--- src/rtl/fir_gain_mc.sv ---
// fir_gain_mc
//   Multi-channel, time-multiplexed FIR output gain stage. Each channel has a
//   floating-point-style gain 2^exp * (1 + mant/2^MANTW). The gain is applied to
//   the full-precision FIR result. The result is then optionally rounded (half up),
//   scaled down by 2^(MANTW+INW-OUTW) and saturated to OUTW bits.
//   Per-channel gains are double buffered: cfg_wr fills a shadow set, and
//   config_sync copies the whole shadow set to the active set in one edge.
//
//   Handshake: din_valid qualifies din/din_ch for exactly one edge. There is no
//   backpressure. dout_valid is a single-cycle strobe exactly 4 cycles after the
//   accepting edge. dout/dout_ch/dout_sat hold their values between strobes.
//
// Ports
//   clk, rst           clock, synchronous active-high reset
//   cfg_wr/cfg_ch      write cfg_exp/cfg_mant into shadow gain of cfg_ch
//   cfg_exp/cfg_mant   gain exponent / mantissa fraction
//   config_sync        copy all shadow gains to the active gains
//   rnd_en             1 = round half up, 0 = floor (static)
//   din/din_ch         signed sample and its channel tag
//   din_valid          sample qualifier
//   sat_clr            clear sat_status (a coincident saturation still sets its bit)
//   dout/dout_ch       saturated result and its channel tag
//   dout_valid         result strobe
//   dout_sat           result was clipped
//   sat_status         sticky per-channel saturation flags
module fir_gain_mc #(
    parameter int NCH   = 4,
    parameter int INW   = 26,
    parameter int MANTW = 16,
    parameter int EXPW  = 4,
    parameter int OUTW  = 16
) (
    input  logic                      clk,
    input  logic                      rst,
    input  logic                      cfg_wr,
    input  logic [$clog2(NCH)-1:0]    cfg_ch,
    input  logic [EXPW-1:0]           cfg_exp,
    input  logic [MANTW-1:0]          cfg_mant,
    input  logic                      config_sync,
    input  logic                      rnd_en,
    input  logic signed [INW-1:0]     din,
    input  logic [$clog2(NCH)-1:0]    din_ch,
    input  logic                      din_valid,
    input  logic                      sat_clr,
    output logic signed [OUTW-1:0]    dout,
    output logic [$clog2(NCH)-1:0]    dout_ch,
    output logic                      dout_valid,
    output logic                      dout_sat,
    output logic [NCH-1:0]            sat_status
);
    localparam int CHW = $clog2(NCH);
    localparam int SH  = MANTW + INW - OUTW;        // final scale-down shift
    localparam int MW  = INW + MANTW + 1;           // din * (2^MANTW + mant)
    localparam int PW  = MW + (2 ** EXPW) - 1;      // after exponent shift
    localparam int SW  = PW + 1 - SH;               // scaled result, one guard bit for rounding
    localparam logic signed [PW:0] RND = (PW + 1)'(1) << (SH - 1);

    // ---------------- gain registers ----------------
    logic [EXPW-1:0]  shd_exp_q  [NCH];
    logic [MANTW-1:0] shd_mant_q [NCH];
    logic [EXPW-1:0]  act_exp_q  [NCH];
    logic [MANTW-1:0] act_mant_q [NCH];

    // The active set loads the shadow value held before this edge. So a cfg_wr on the
    // same edge lands only in the shadow register.
    always_ff @(posedge clk) begin
        if (rst) begin
            for (int i = 0; i < NCH; i++) begin
                shd_exp_q[i]  <= '0;
                shd_mant_q[i] <= '0;
                act_exp_q[i]  <= '0;
                act_mant_q[i] <= '0;
            end
        end else begin
            for (int i = 0; i < NCH; i++) begin
                if (config_sync) begin
                    act_exp_q[i]  <= shd_exp_q[i];
                    act_mant_q[i] <= shd_mant_q[i];
                end
                if (cfg_wr && cfg_ch == CHW'(i)) begin
                    shd_exp_q[i]  <= cfg_exp;
                    shd_mant_q[i] <= cfg_mant;
                end
            end
        end
    end

    // Tags beyond NCH can only occur when NCH is not a power of two.
    logic ch_ok;
    generate
        if (NCH == (2 ** CHW)) begin : g_ch_full
            assign ch_ok = 1'b1;
        end else begin : g_ch_part
            assign ch_ok = ({1'b0, din_ch} < (CHW + 1)'(NCH));
        end
    endgenerate

    logic [CHW-1:0] sel_ch;
    assign sel_ch = ch_ok ? din_ch : '0;

    // ---------------- pipeline registers ----------------
    logic                  s1_valid_q, s2_valid_q, s3_valid_q, s4_valid_q;
    logic [CHW-1:0]        s1_ch_q, s2_ch_q, s3_ch_q, s4_ch_q;
    logic signed [INW-1:0] s1_din_q;
    logic [EXPW-1:0]       s1_exp_q, s2_exp_q;
    logic [MANTW-1:0]      s1_mant_q;
    logic signed [MW-1:0]  s2_prod_q;
    logic signed [PW-1:0]  s3_p_q;
    logic signed [SW-1:0]  s4_s_q;

    logic signed [MANTW+1:0] gain_m;
    logic signed [MW-1:0]    s2_prod_d;
    logic signed [PW-1:0]    p_ext;
    logic signed [PW-1:0]    s3_p_d;
    logic signed [PW:0]      rnd_add;
    logic signed [PW:0]      p_rnd;
    logic signed [SW-1:0]    s4_s_d;

    always_comb begin
        // Mantissa factor 2^MANTW + mant as a positive signed operand.
        gain_m    = {1'b0, 1'b1, s1_mant_q};
        s2_prod_d = MW'(s1_din_q) * MW'(gain_m);
        p_ext     = PW'(s2_prod_q);
        s3_p_d    = p_ext <<< s2_exp_q;
        rnd_add   = '0;
        if (rnd_en) begin
            rnd_add = RND;
        end
        p_rnd  = (PW + 1)'(s3_p_q) + rnd_add;
        s4_s_d = SW'(p_rnd >>> SH);
    end

    always_ff @(posedge clk) begin
        if (rst) begin
            s1_valid_q <= 1'b0;
            s2_valid_q <= 1'b0;
            s3_valid_q <= 1'b0;
            s4_valid_q <= 1'b0;
            s1_ch_q    <= '0;
            s2_ch_q    <= '0;
            s3_ch_q    <= '0;
            s4_ch_q    <= '0;
            s1_din_q   <= '0;
            s1_exp_q   <= '0;
            s1_mant_q  <= '0;
            s2_exp_q   <= '0;
            s2_prod_q  <= '0;
            s3_p_q     <= '0;
            s4_s_q     <= '0;
        end else begin
            // stage 1: input register and gain lookup
            s1_valid_q <= din_valid & ch_ok;
            s1_ch_q    <= din_ch;
            s1_din_q   <= din;
            s1_exp_q   <= act_exp_q[sel_ch];
            s1_mant_q  <= act_mant_q[sel_ch];
            // stage 2: mantissa multiply
            s2_valid_q <= s1_valid_q;
            s2_ch_q    <= s1_ch_q;
            s2_exp_q   <= s1_exp_q;
            s2_prod_q  <= s2_prod_d;
            // stage 3: exponent shift
            s3_valid_q <= s2_valid_q;
            s3_ch_q    <= s2_ch_q;
            s3_p_q     <= s3_p_d;
            // stage 4: round add and scale down (floor)
            s4_valid_q <= s3_valid_q;
            s4_ch_q    <= s3_ch_q;
            s4_s_q     <= s4_s_d;
        end
    end

    // ---------------- saturation and outputs ----------------
    logic [SW-OUTW:0]       hi_bits;
    logic                   sat_pos, sat_neg, sat_hit;
    logic signed [OUTW-1:0] sat_val;
    logic [NCH-1:0]         sat_status_d;

    always_comb begin
        // The value fits when every bit from OUTW-1 upward equals the sign.
        hi_bits = s4_s_q[SW-1:OUTW-1];
        sat_pos = ~s4_s_q[SW-1] & (|hi_bits);
        sat_neg = s4_s_q[SW-1] & ~(&hi_bits);
        sat_hit = sat_pos | sat_neg;
        sat_val = s4_s_q[OUTW-1:0];
        if (sat_pos) begin
            sat_val = {1'b0, {(OUTW-1){1'b1}}};
        end else if (sat_neg) begin
            sat_val = {1'b1, {(OUTW-1){1'b0}}};
        end
        // Clear first, then set, so a same-edge saturation keeps its bit.
        sat_status_d = sat_clr ? '0 : sat_status;
        for (int i = 0; i < NCH; i++) begin
            if (s4_valid_q && sat_hit && s4_ch_q == CHW'(i)) begin
                sat_status_d[i] = 1'b1;
            end
        end
    end

    always_ff @(posedge clk) begin
        if (rst) begin
            dout       <= '0;
            dout_ch    <= '0;
            dout_valid <= 1'b0;
            dout_sat   <= 1'b0;
            sat_status <= '0;
        end else begin
            dout_valid <= s4_valid_q;
            if (s4_valid_q) begin
                dout     <= sat_val;
                dout_ch  <= s4_ch_q;
                dout_sat <= sat_hit;
            end
            sat_status <= sat_status_d;
        end
    end

endmodule

--- config.mk ---
export PLATFORM = asap7
export DESIGN_NAME = fir_gain_mc
export DESIGN_NICKNAME = d
export VERILOG_FILES = /design/src/rtl/fir_gain_mc.sv
export SDC_FILE = /design/constraint.sdc
export NUM_CORES = 2
export LEC_CHECK = 0
export BUFFER_PORTS_ARGS = -buffer_cell BUFx2_ASAP7_75t_R
export CAP_MARGIN = 15
export CORE_UTILIZATION = 50
export CORNER = WC
export DETAILED_ROUTE_END_ITERATION = 8
export GPL_ROUTABILITY_DRIVEN = 0
export PLACE_DENSITY = 0.66
export SKIP_LAST_GASP = 1
export SLEW_MARGIN = 5
export SYNTH_ARGS = -nofsm -noshare
export SYNTH_HDL_FRONTEND = slang
export SYNTH_SLANG_ARGS = --single-unit
--- constraint.sdc ---
# times in ps, capacitances in fF
create_clock -name clk -period 1790 [get_ports clk]
set_clock_uncertainty 5 [all_clocks]
set_input_delay 179 -clock clk [delete_from_list [all_inputs] [get_ports clk]]
set_output_delay 179 -clock clk [all_outputs]
set_load 1 [all_outputs]
--- asap7_excerpts/config.mk ---
# Some lines of asap7/config.mk
# The design's config.mk overrides what is set with ?=.
export DONT_USE_CELLS          = *x1p*_ASAP7* *xp*_ASAP7*
export DONT_USE_CELLS          += SDF* ICG*
export IO_PLACER_H             ?= M4
export IO_PLACER_V             ?= M5
export MIN_ROUTING_LAYER       ?= M2
export MIN_CLK_ROUTING_LAYER   ?= M4
export MAX_ROUTING_LAYER       ?= M7
--- asap7_excerpts/tech.lef ---
# Some lines of asap7/lef/asap7_tech_1x_201209.lef
LAYER M2
  TYPE ROUTING ;
  DIRECTION HORIZONTAL ;
  WIDTH 0.018 ;
  PITCH 0.045 0.036 ;
END M2
LAYER M3
  TYPE ROUTING ;
  DIRECTION VERTICAL ;
  PITCH 0.036 ;
  WIDTH 0.018 ;
END M3
LAYER M4
  TYPE ROUTING ;
  DIRECTION HORIZONTAL ;
  PITCH 0.048 ;
  WIDTH 0.024 ;
END M4
LAYER M5
  TYPE ROUTING ;
  DIRECTION VERTICAL ;
  PITCH 0.048 ;
  WIDTH 0.024 ;
END M5
LAYER M6
  TYPE ROUTING ;
  DIRECTION HORIZONTAL ;
  PITCH 0.064 ;
  WIDTH 0.032 ;
END M6
LAYER M7
  TYPE ROUTING ;
  DIRECTION VERTICAL ;
  PITCH 0.064 ;
  WIDTH 0.032 ;
  TYPE ROUTING ;
  DIRECTION VERTICAL ;
END M7
# Some lines of asap7/lef/asap7sc7p5t_28_R_1x_220121a.lef
SITE asap7sc7p5t
  CLASS CORE ;
  SIZE 0.054 BY 0.270 ;
END asap7sc7p5t
--- asap7_excerpts/setRC.tcl ---
# Some lines of asap7/setRC.tcl
# Resistance in kohm and capacitance in fF, per um of wire. Final timing uses extracted values instead.
set_layer_rc -layer M2 -resistance 4.62311E-02 -capacitance 1.84542E-01
set_layer_rc -layer M3 -resistance 3.63251E-02 -capacitance 1.53955E-01
set_layer_rc -layer M4 -resistance 2.03083E-02 -capacitance 1.89434E-01
set_layer_rc -layer M5 -resistance 1.93005E-02 -capacitance 1.71593E-01
set_layer_rc -layer M6 -resistance 1.18619E-02 -capacitance 1.76146E-01
set_layer_rc -layer M7 -resistance 1.25311E-02 -capacitance 1.47030E-01
set_wire_rc -signal -resistance 3.23151E-02 -capacitance 1.73323E-01
set_wire_rc -clock -resistance 5.13971E-02 -capacitance 1.44549E-01
--- asap7_excerpts/cells.lib ---
/* An excerpt, not the whole library; the values are those that the flow read. It holds, for a
   selection of cell families, the type with the most instances after synthesis. Some cells of the
   worst setup path after synthesis are included. Some of that path's arcs have their delay table,
   with only the index points near the path's slews and loads. Of an arc's conditions, only those
   that set its delay on the path are kept. Further tables are examples, with their first few index
   points only. All files have the units and conditions of the first. Other cells, attributes and
   tables are omitted. */
/* asap7/lib/NLDM/asap7sc7p5t_INVBUF_RVT_SS_nldm_220122.lib.gz */
library (asap7sc7p5t_INVBUF_RVT_SS_nldm_211120) {
  delay_model : table_lookup;
  capacitive_load_unit (1,ff);
  leakage_power_unit : "1pW";
  time_unit : "1ps";
  voltage_unit : "1V";
  input_threshold_pct_fall : 50;
  input_threshold_pct_rise : 50;
  nom_temperature : 100;
  nom_voltage : 0.63;
  output_threshold_pct_fall : 50;
  output_threshold_pct_rise : 50;
  slew_lower_threshold_pct_fall : 10;
  slew_lower_threshold_pct_rise : 10;
  slew_upper_threshold_pct_fall : 90;
  slew_upper_threshold_pct_rise : 90;
  operating_conditions (PVT_0P63V_100C) {
    process : 1;
    temperature : 100;
    voltage : 0.63;
  }
  cell (INVx1_ASAP7_75t_R) {
    area : 0.04374;
    leakage_power () {
      value : 707.158;
    }
    pin (Y) {
      direction : output;
      function : "!A";
    }
    pin (A) {
      direction : input;
      capacitance : 0.578766;
    }
  }
}
/* asap7/lib/NLDM/asap7sc7p5t_OA_RVT_SS_nldm_211120.lib.gz */
library (asap7sc7p5t_OA_RVT_SS_nldm_211120) {
  lu_table_template (delay_template_7x7_x1) {
    variable_1 : input_net_transition;
    variable_2 : total_output_net_capacitance;
  }
  cell (OA22x2_ASAP7_75t_R) {
    area : 0.1458;
    pin (Y) {
      direction : output;
      function : "(A1 * B1) + (A1 * B2) + (A2 * B1) + (A2 * B2)";
      timing () {
        related_pin : "A2";
        timing_sense : positive_unate;
        timing_type : combinational;
        when : "(!A1 * B1 * !B2)";
        cell_fall (delay_template_7x7_x1) {
          index_1 ("5, 10, 20");
          index_2 ("1.44, 2.88");
          values ( \
            "37.7606, 43.3292", \
            "38.9607, 44.5254", \
            "41.7035, 47.257" \
          );
        }
      }
    }
    pin (A1) {
      direction : input;
      capacitance : 0.505509;
    }
    pin (A2) {
      direction : input;
      capacitance : 0.543659;
    }
    pin (B1) {
      direction : input;
      capacitance : 0.46075;
    }
    pin (B2) {
      direction : input;
      capacitance : 0.51334;
    }
  }
}
/* asap7/lib/NLDM/asap7sc7p5t_SEQ_RVT_SS_nldm_220123.lib */
library (asap7sc7p5t_SEQ_RVT_SS_nldm_220123) {
  power_lut_template (passive_power_template_7x1) {
    variable_1 : input_transition_time;
  }
  cell (DFFHQNx1_ASAP7_75t_R) {
    area : 0.2916;
    leakage_power () {
      value : 3148.24;
    }
    pin (QN) {
      direction : output;
      function : "IQN";
    }
    pin (CLK) {
      direction : input;
      capacitance : 0.446638;
      internal_power () {
        when : "(!D * !QN)";
        fall_power (passive_power_template_7x1) {
          index_1 ("5, 10");
          values ( \
            "0.451302, 0.449199" \
          );
        }
      }
    }
    pin (D) {
      direction : input;
      capacitance : 0.524726;
    }
    ff (IQN,IQNN) {
      clocked_on : "CLK";
      next_state : "!D";
    }
  }
}
/* asap7/lib/NLDM/asap7sc7p5t_SIMPLE_RVT_SS_nldm_211120.lib.gz */
library (asap7sc7p5t_SIMPLE_RVT_SS_nldm_211120) {
  lu_table_template (delay_template_7x7_x1) {
    variable_1 : input_net_transition;
    variable_2 : total_output_net_capacitance;
  }
  power_lut_template (power_template_7x7_x1) {
    variable_1 : input_transition_time;
    variable_2 : total_output_net_capacitance;
  }
  cell (AND2x2_ASAP7_75t_R) {
    area : 0.08748;
    pin (Y) {
      direction : output;
      function : "(A * B)";
      timing () {
        related_pin : "A";
        timing_sense : positive_unate;
        timing_type : combinational;
        cell_rise (delay_template_7x7_x1) {
          index_1 ("20, 40, 80");
          index_2 ("1.44, 2.88");
          values ( \
            "32.3821, 38.0424", \
            "37.2507, 42.8406", \
            "44.7784, 50.621" \
          );
        }
      }
    }
    pin (A) {
      direction : input;
      capacitance : 0.447496;
    }
    pin (B) {
      direction : input;
      capacitance : 0.490388;
    }
  }
  cell (FAx1_ASAP7_75t_R) {
    area : 0.20412;
    leakage_power () {
      value : 2874.07;
    }
    pin (CON) {
      direction : output;
      function : "(!A * !B) + (!A * !CI) + (!B * !CI)";
      internal_power () {
        related_pin : "CI";
        when : "(!A * B)";
        rise_power (power_template_7x7_x1) {
          index_1 ("5, 10");
          index_2 ("0.72, 1.44");
          values ( \
            "0.164031, 0.164615", \
            "0.163031, 0.16404" \
          );
        }
      }
    }
    pin (SN) {
      direction : output;
      function : "(A * B * !CI) + (A * !B * CI) + (!A * B * CI) + (!A * !B * !CI)";
      timing () {
        related_pin : "B";
        timing_sense : non_unate;
        timing_type : combinational;
        cell_fall (delay_template_7x7_x1) {
          index_1 ("20, 40, 80, 160");
          index_2 ("0.72, 1.44, 2.88, 5.76");
          values ( \
            "60.97, 83.3713, 127.635, 214.255", \
            "66.6418, 88.9363, 132.965, 219.798", \
            "78.6443, 101.412, 144.826, 231.718", \
            "96.4144, 122.663, 169.434, 256.443" \
          );
        }
      }
    }
    pin (A) {
      direction : input;
      capacitance : 1.68142;
    }
    pin (B) {
      direction : input;
      capacitance : 1.83977;
    }
    pin (CI) {
      direction : input;
      capacitance : 1.3961;
    }
  }
  cell (NOR2x1_ASAP7_75t_R) {
    area : 0.08748;
    leakage_power () {
      value : 1352.53;
    }
    pin (Y) {
      direction : output;
      function : "(!A * !B)";
    }
    pin (A) {
      direction : input;
      capacitance : 0.940205;
    }
    pin (B) {
      direction : input;
      capacitance : 0.955654;
    }
  }
  cell (OR3x1_ASAP7_75t_R) {
    area : 0.08748;
    pin (Y) {
      direction : output;
      function : "(A) + (B) + (C)";
      timing () {
        related_pin : "C";
        timing_sense : positive_unate;
        timing_type : combinational;
        cell_rise (delay_template_7x7_x1) {
          index_1 ("10, 20, 40");
          index_2 ("0.72, 1.44, 2.88");
          values ( \
            "22.3247, 27.2784, 36.7692", \
            "25.8415, 30.7887, 40.28", \
            "31.9927, 36.9696, 46.4907" \
          );
        }
      }
    }
    pin (A) {
      direction : input;
      capacitance : 0.549179;
    }
    pin (B) {
      direction : input;
      capacitance : 0.510903;
    }
    pin (C) {
      direction : input;
      capacitance : 0.511424;
    }
  }
  cell (XNOR2x2_ASAP7_75t_R) {
    area : 0.16038;
    pin (Y) {
      direction : output;
      function : "(A * B) + (!A * !B)";
      timing () {
        related_pin : "B";
        timing_sense : negative_unate;
        timing_type : combinational;
        when : "!A";
        cell_fall (delay_template_7x7_x1) {
          index_1 ("10, 20, 40");
          index_2 ("1.44, 2.88");
          values ( \
            "52.9318, 58.5412", \
            "55.9515, 61.5495", \
            "61.3654, 66.9726" \
          );
        }
      }
    }
    pin (A) {
      direction : input;
      capacitance : 0.902191;
    }
    pin (B) {
      direction : input;
      capacitance : 0.858791;
    }
  }
}
======== Word-level counts from Yosys, hierarchy flattened ========
Memory sizes are Yosys's and may differ from the RTL's. A register that Yosys moved wholly into a read port is not among the register bits.
Index checks and enable logic that the tools add are counted.
Widths: inputs -> output; s select.
word-level totals
  bits in registers ....................... 200
  memory bits (writable) .................. 160
  output and inout port bits .............. 24
  memories kept ........................... 4
operators by class
  $add $sub $neg .......................... 1
  multipliers ............................. 1
  equality and inequality tests ........... 6
  shift operators ......................... 1
  mux-type cells .......................... 41
  bitwise operators ....................... 21
  reduce and logical (&&, ||, !) cells .... 17
memory list
  name        depth  width  read ports  clocked after Yosys merged registers in  write ports  line  RTL
  act_mant_q  4      16     1           1                                        4            62    logic [MANTW-1:0] act_mant_q [NCH];
  shd_mant_q  4      16     4           0                                        4            60    logic [MANTW-1:0] shd_mant_q [NCH];
  act_exp_q   4      4      1           1                                        4            61    logic [EXPW-1:0] act_exp_q [NCH];
  shd_exp_q   4      4      4           0                                        4            59    logic [EXPW-1:0] shd_exp_q [NCH];
operators with widths
  kind                number
  $mux 16             10
  $add 58x27->59      1
  $sshl 43x4->58      1
  $mul 26x18->43      1
  $mux 4              9
  $mux 26             1
  $mux 1              21
  $reduce_and 18->1   1
  $reduce_or 18->1    1
  $or 1x1->1          17
  $logic_and 1x1->1   9
  $eq 2x2->1 const B  4
  $reduce_bool 2->1   4
  $eq 2x1->1 const B  2
  $logic_not 2->1     2
  $and 1x1->1         2
  $not 1->1           2

======== Depth between registers and ports, before layout ========
  word-level depth ........................ 7
  gate-level depth with buffers ........... 26
  depth with buffers taken out ............ 22

======== Worst setup path after synthesis ========
Ideal clock, no wire load.
  kind .................................... register to register
  start ................................... register s1_mant_q[3] (read register of act_mant_q)
  end ..................................... register s2_prod_q[42]
  setup time .............................. 29.6 ps
  arrival time ............................ 1305.8 ps
  slack ................................... 449.7 ps
  stages on the path, launching flop included .. 25
  buffers on the path ..................... 3
  path through ............................ DFFHQNx1 -> BUFx2 -> XNOR2x2 -> XNOR2x2 -> OR2x2 -> BUFx2 -> OA21x2 -> OA22x2 -> OR2x2 -> BUFx2 -> INVx1 -> FAx1 -> INVx1 -> FAx1 -> INVx1 -> FAx1 -> INVx1 -> FAx1 -> XOR2x2 -> AND2x2 -> AND3x1 -> AND3x1 -> AND3x1 -> OR3x1 -> AND3x1
between the ends
  longest elaborated chain between the ends .. 1
RTL lines
  element                 line  RTL
  start: declaration      106   logic [MANTW-1:0] s1_mant_q;
  $mul 26x18->43          122   s2_prod_d = MW'(s1_din_q) * MW'(gain_m);
  end signal: assignment  161   s2_prod_q <= s2_prod_d;
  end: declaration        107   logic signed [MW-1:0] s2_prod_q;
No other way between the ends.
A chain may end at the register's enable or synchronous reset.

======== Worst setup path in the final report ========
  start ................................... register s1_mant_q[6] (read register of act_mant_q)
  end ..................................... register s2_prod_q[41]
The elaborated chain is that of the path after synthesis.

======== Cells and area after synthesis, for the excerpt's cell types ========
instances and area
  cell type         number  total area (um^2)
  INVx1             880     38.491
  NOR2x1            461     40.328
  FAx1              375     76.545
  DFFHQNx1          345     100.602
  AND2x2            138     12.072
  OR3x1             101     8.835
  XNOR2x2           93      14.915
  OA22x2            2       0.292
  other types (27)  1586    156.356
  total             3981    448.437

======== Cell delays on the worst setup path before layout ========
Ideal clock, no wire load.
launch
  kind .................................... register to register
  clock arrival at the launching flip-flop .. 0.0 ps
arc by arc
  cell type  arc        edges         slew at the input (ps)  output load (fF)  cell delay (ps)
  DFFHQNx1   CLK -> QN  rise -> fall  0.0                     2.94              88.9
  BUFx2      A -> Y     fall -> fall  55.5                    6.50              58.9
  XNOR2x2    A -> Y     fall -> rise  39.9                    1.81              53.2
  XNOR2x2    B -> Y     rise -> fall  23.2                    1.44              56.8
  OR2x2      B -> Y     fall -> fall  19.0                    0.51              35.1
  BUFx2      A -> Y     fall -> fall  13.2                    4.58              39.8
  OA21x2     B -> Y     fall -> fall  29.9                    0.54              31.0
  OA22x2     A2 -> Y    fall -> fall  13.8                    0.49              36.3
  OR2x2      B -> Y     fall -> fall  14.1                    0.51              33.7
  BUFx2      A -> Y     fall -> fall  13.4                    2.42              33.7
  INVx1      A -> Y     fall -> rise  19.6                    11.03             81.2
  FAx1       B -> SN    rise -> fall  159.3                   0.58              91.1
  INVx1      A -> Y     fall -> rise  59.0                    1.39              30.7
  FAx1       CI -> SN   rise -> fall  36.4                    0.58              60.5
  INVx1      A -> Y     fall -> rise  36.5                    1.84              28.4
  FAx1       B -> SN    rise -> fall  35.4                    0.58              60.9
  INVx1      A -> Y     fall -> rise  38.2                    1.84              29.0
  FAx1       B -> SN    rise -> fall  35.8                    3.47              149.7
  XOR2x2     B -> Y     fall -> rise  112.5                   1.78              76.9
  AND2x2     A -> Y     rise -> rise  26.1                    2.13              36.6
  AND3x1     C -> Y     rise -> rise  23.7                    1.58              45.0
  AND3x1     A -> Y     rise -> rise  32.0                    1.04              42.5
  AND3x1     B -> Y     rise -> rise  24.8                    1.38              43.9
  OR3x1      C -> Y     rise -> rise  29.7                    0.51              27.4
  AND3x1     C -> Y     rise -> rise  13.3                    0.52              34.5
end of the path
  arrival time ............................ 1305.8 ps
  data required time ...................... 1755.4 ps
  slack ................................... 449.7 ps

==> reports/results.ini <==
[cts]
ctsHtreeMaxLevel=1
worst_setup_hold_path_clk_slew_ps=26
cts_buffer_depth=3
post_cts.repair.setup_buffers=0
cts-root-buf=BUFx8
cts_tree=done
cts_repair_resize_count=0
worstSkewPairLatency_ps=140
cts_hold_buffers=0
clock_sink_count=345
cts_made_buffers=21

[drt]
drt_first_pass_iters=4
detail-route-antenna-nets=0
route.detailed.drc=0
dr_wl_cell_um=1.95
routed_wl_m3_um=4300
detail_route.wirelength.m2_um=3020
m4_length_um=498
totalWireLength_um=7940
vias_per_cell=6.89
drt_first_iter_violations=806
detailed_route_via_count=28100

[floorplan]
io_pins=81
design.die.area_um2=1020
die_x_um=31.9
rows=110
fp.coreArea_um2=889
initial_core_util_pct=50.5
chipHeight_um=31.9

[hold_path]
min_path_cells=1
hp-class=reg2reg
min-delay-start=s1_exp_q[0]
worstHoldEndpoint=s2_exp_q[0]

[power_and_ir_drop]
clockPowerShare_pct=19.3
sequential_share_of_power_pct=32.5
power_frac_comb_pct=48.2
power_density_nw_per_um2=1610
internal_power_mw=0.457
cellLeakagePower_nw=5390
power.switching_mw=0.266
swShare_pct=36.5
worst_ir_drop_on_vdd_uv=891

[logic_synthesis]
post-synth-top-count-cell=INVx1
netlist_top_cells_area=DFFHQNx1 22%, FAx1 17%, NOR2x1 9.0%
ys_seq_elements=345
async_reset_ff_share_pct=0
synth.cell_area_um2=448
yosys_most_used_dff=DFFHQNx1
postSynthCellCount=3981
netlist.area_leader.share_pct=22.4
synth_sequential_area_ratio_pct=22.4
synth.avg_cell_area_um2=0.113
synth_nets=4413
synth-warning-count=1
synth.largest_area_cell=DFFHQNx1
netlist-cell-type-count=35
synth_common_cells=880 x INVx1, 461 x NOR2x1, 375 x FAx1

[timing]
worstMarginPinSlew_ps=281
rsz_0062_raised_after_global_routing=no
post-route-period-util_pct=80.9
timing.setup.tns_ps=0
hold_ws_ps=55.0
hold_fails_final_rpt=0
worst_slew_margin_rel_pct=12.1
max_freq_mhz=691
report.final.setup_viol=0
final.min_clock_period_ps=1448
maxSlewViolCount=0

[setup_path]
crit_required_ps=1911
worstSetupStartpointType=flop
worstSetupEndpointType=flop
critical_path.slowest_cell=DFFHQNx2
regToRegSetupSlack_ps=342
worst_r2r_endpoint=s2_prod_q[41]
timing.reg2reg.worst_path_depth=22
critical_path.cell_chain=BUFx2 -> NOR2x1 -> FAx1 -> XNOR2x2 -> XNOR2x2 -> XNOR2x2 -> FAx1 -> INVx1 -> FAx1 -> INVx1 -> FAx1 -> INVx1 -> FAx1 -> OR2x2 -> MAJx2 -> MAJx2 -> MAJx2 -> OA21x2 -> MAJx2 -> MAJx2 -> AND4x1 -> OR4x1
stage_delay_of_the_slowest_cell_on_the_critical_path_ps=163
criticalPathCategory=reg2reg
crit_arrival_ps=1569
regToRegStartpoint=s1_mant_q[6]
timing.critical_path.fanout_max=19

[run]
drv_cap=0

[global_routing]
grt_start_max_net_pins=106
grt_use_total_pct=9.39
grt_pass1_vias=27100
grt_pass1_wl_um=13000
global_route.overflow_total=0

[layout]
multiInputGateArea_um2=284
area.growth.synth_to_final_pct=0.533
layout.area.seq_um2=101
diodes=0
fillers=4654
final_layout_size_suffix_gt1_share_pct=26.7
final_nets=4219

[status]
outcome=completed

[place]
numPortBuffers=80
place.detailed.hpwl_um=6220

## power groups by stage
stage / Clock, mW / Sequential, mW / Combinational (mW)
final: 0.141 / 0.237 / 0.351
after global routing: 0.149 / 0.238 / 0.369
after CTS: 0.143 / 0.237 / 0.353
after detailed placement: 0 / 0.243 / 0.352
after global placement: 0 / 0.243 / 0.351
after floorplan: 0 / 0.232 / 0.330
## worst max-delay path: cells and delay by family, from the launching register on
family / cells / cell delay, ps
flip-flops: 1 / 163
AO/OA/AOI/OAI: 1 / 40
AND/OR/NAND/NOR: 4 / 218
XOR/XNOR: 3 / 172
buffers and inverters: 4 / 195
adder cells (fa/ha/maj): 10 / 632
## layout by cell type (no fill, tap or decap), drive strengths merged
| cell | Yosys | final |
|---|---|---|
| INV | 880 | 886 |
| NOR2 | 461 | 461 |
| FA | 375 | 375 |
| DFFHQN | 345 | 345 |
| NAND2 | 242 | 242 |
| OA211 | 179 | 179 |
| OA21 | 176 | 176 |
| AO21 | 156 | 156 |
| BUF | 342 | 155 |
| AND2 | 138 | 138 |
| OAI21 | 110 | 110 |
| OR3 | 101 | 101 |
| XNOR2 | 94 | 94 |
| OR2 | 92 | 92 |
| XOR2 | 79 | 79 |
| MAJ | 55 | 55 |
| AND3 | 54 | 54 |
| AO32 | 26 | 26 |
| OR4 | 22 | 22 |
| OR5 | 12 | 12 |
| AND4 | 12 | 12 |
| AO221 | 7 | 7 |
| AOI21 | 6 | 6 |
| AO22 | 3 | 3 |
| NAND3 | 3 | 3 |
| OA22 | 2 | 2 |
| AOI211 | 2 | 2 |
| CKINVDC | 0 | 2 |
| AND5 | 1 | 1 |
| AOI22 | 1 | 1 |
| AO31 | 1 | 1 |
| OA222 | 1 | 1 |
| AOI221 | 1 | 1 |
| NOR3 | 1 | 1 |
| OA31 | 1 | 1 |
## flip-flops by register name, indices dropped and copies added (netlist names), 4 cells and up
signal      flops
s1_din_q       26
sat_status      4
s4_s_q         33
shd_exp_q      16
shd_mant_q     64
s1_exp_q        4
s3_p_q         33
dout           16
act_exp_q      16
s2_prod_q      33
act_mant_q     64
s2_exp_q        4
s1_mant_q      16
## area by class of cell
type	instances	share of cell area [%]
Multi-Input combinational cell	2414	63.1
Inverter	880	8.55
Sequential cell	345	22.4
Clock buffer	30	1.70
Tap cell	276	1.79
Timing Repair Buffer	125	2.15
Clock inverter	8	0.310
## layer usage
metal	vias to the layer above	track usage, %	share of wire [%]
M1	10900	-	-
M2	16000	21.5	38
M3	1118	21.3	54
M4	97	1.30	6.3
M5	0	1.10	1.5
M6	0	0	0
M7	-	0	0
## cell families after synthesis
family | count (synthesis) | synth area share, %
compound gates | 672 | 16.1
xor+xnor | 173 | 6.19
fa+ha+maj | 430 | 18.7
buf+inv | 1222 | 14.1
flops | 345 | 22.4
simple gates | 1139 | 22.5
## worst max-delay path by stage
stage | startpoint | end | slack (ps) | cells after the start
after floorplan | s1_mant_q[3] | s2_prod_q[42] | 450 | 24
after global placement | s1_mant_q[0] | s2_prod_q[39] | 370 | 19
after detailed placement | s1_mant_q[6] | s2_prod_q[41] | 358 | 22
after CTS | s1_mant_q[6] | s2_prod_q[41] | 347 | 22
after global routing | s1_mant_q[6] | s2_prod_q[41] | 291 | 22
final | s1_mant_q[6] | s2_prod_q[41] | 342 | 22
## metrics by stage
stage	instances	total power, mW	utilization [%]	instance area, um2	setup slack, ps
6_report	4078	0.728	50.7	451	342
5_1_grt	4078	0.757	50.7	451	291
4_1_cts	4078	0.733	50.7	451	347
3_5_place_dp	4040	0.595	49.7	442	358
3_3_place_gp	4040	0.594	49.7	442	370
2_1_floorplan	3981	0.563	-	448	450
(Power assumes the default switching activity.)
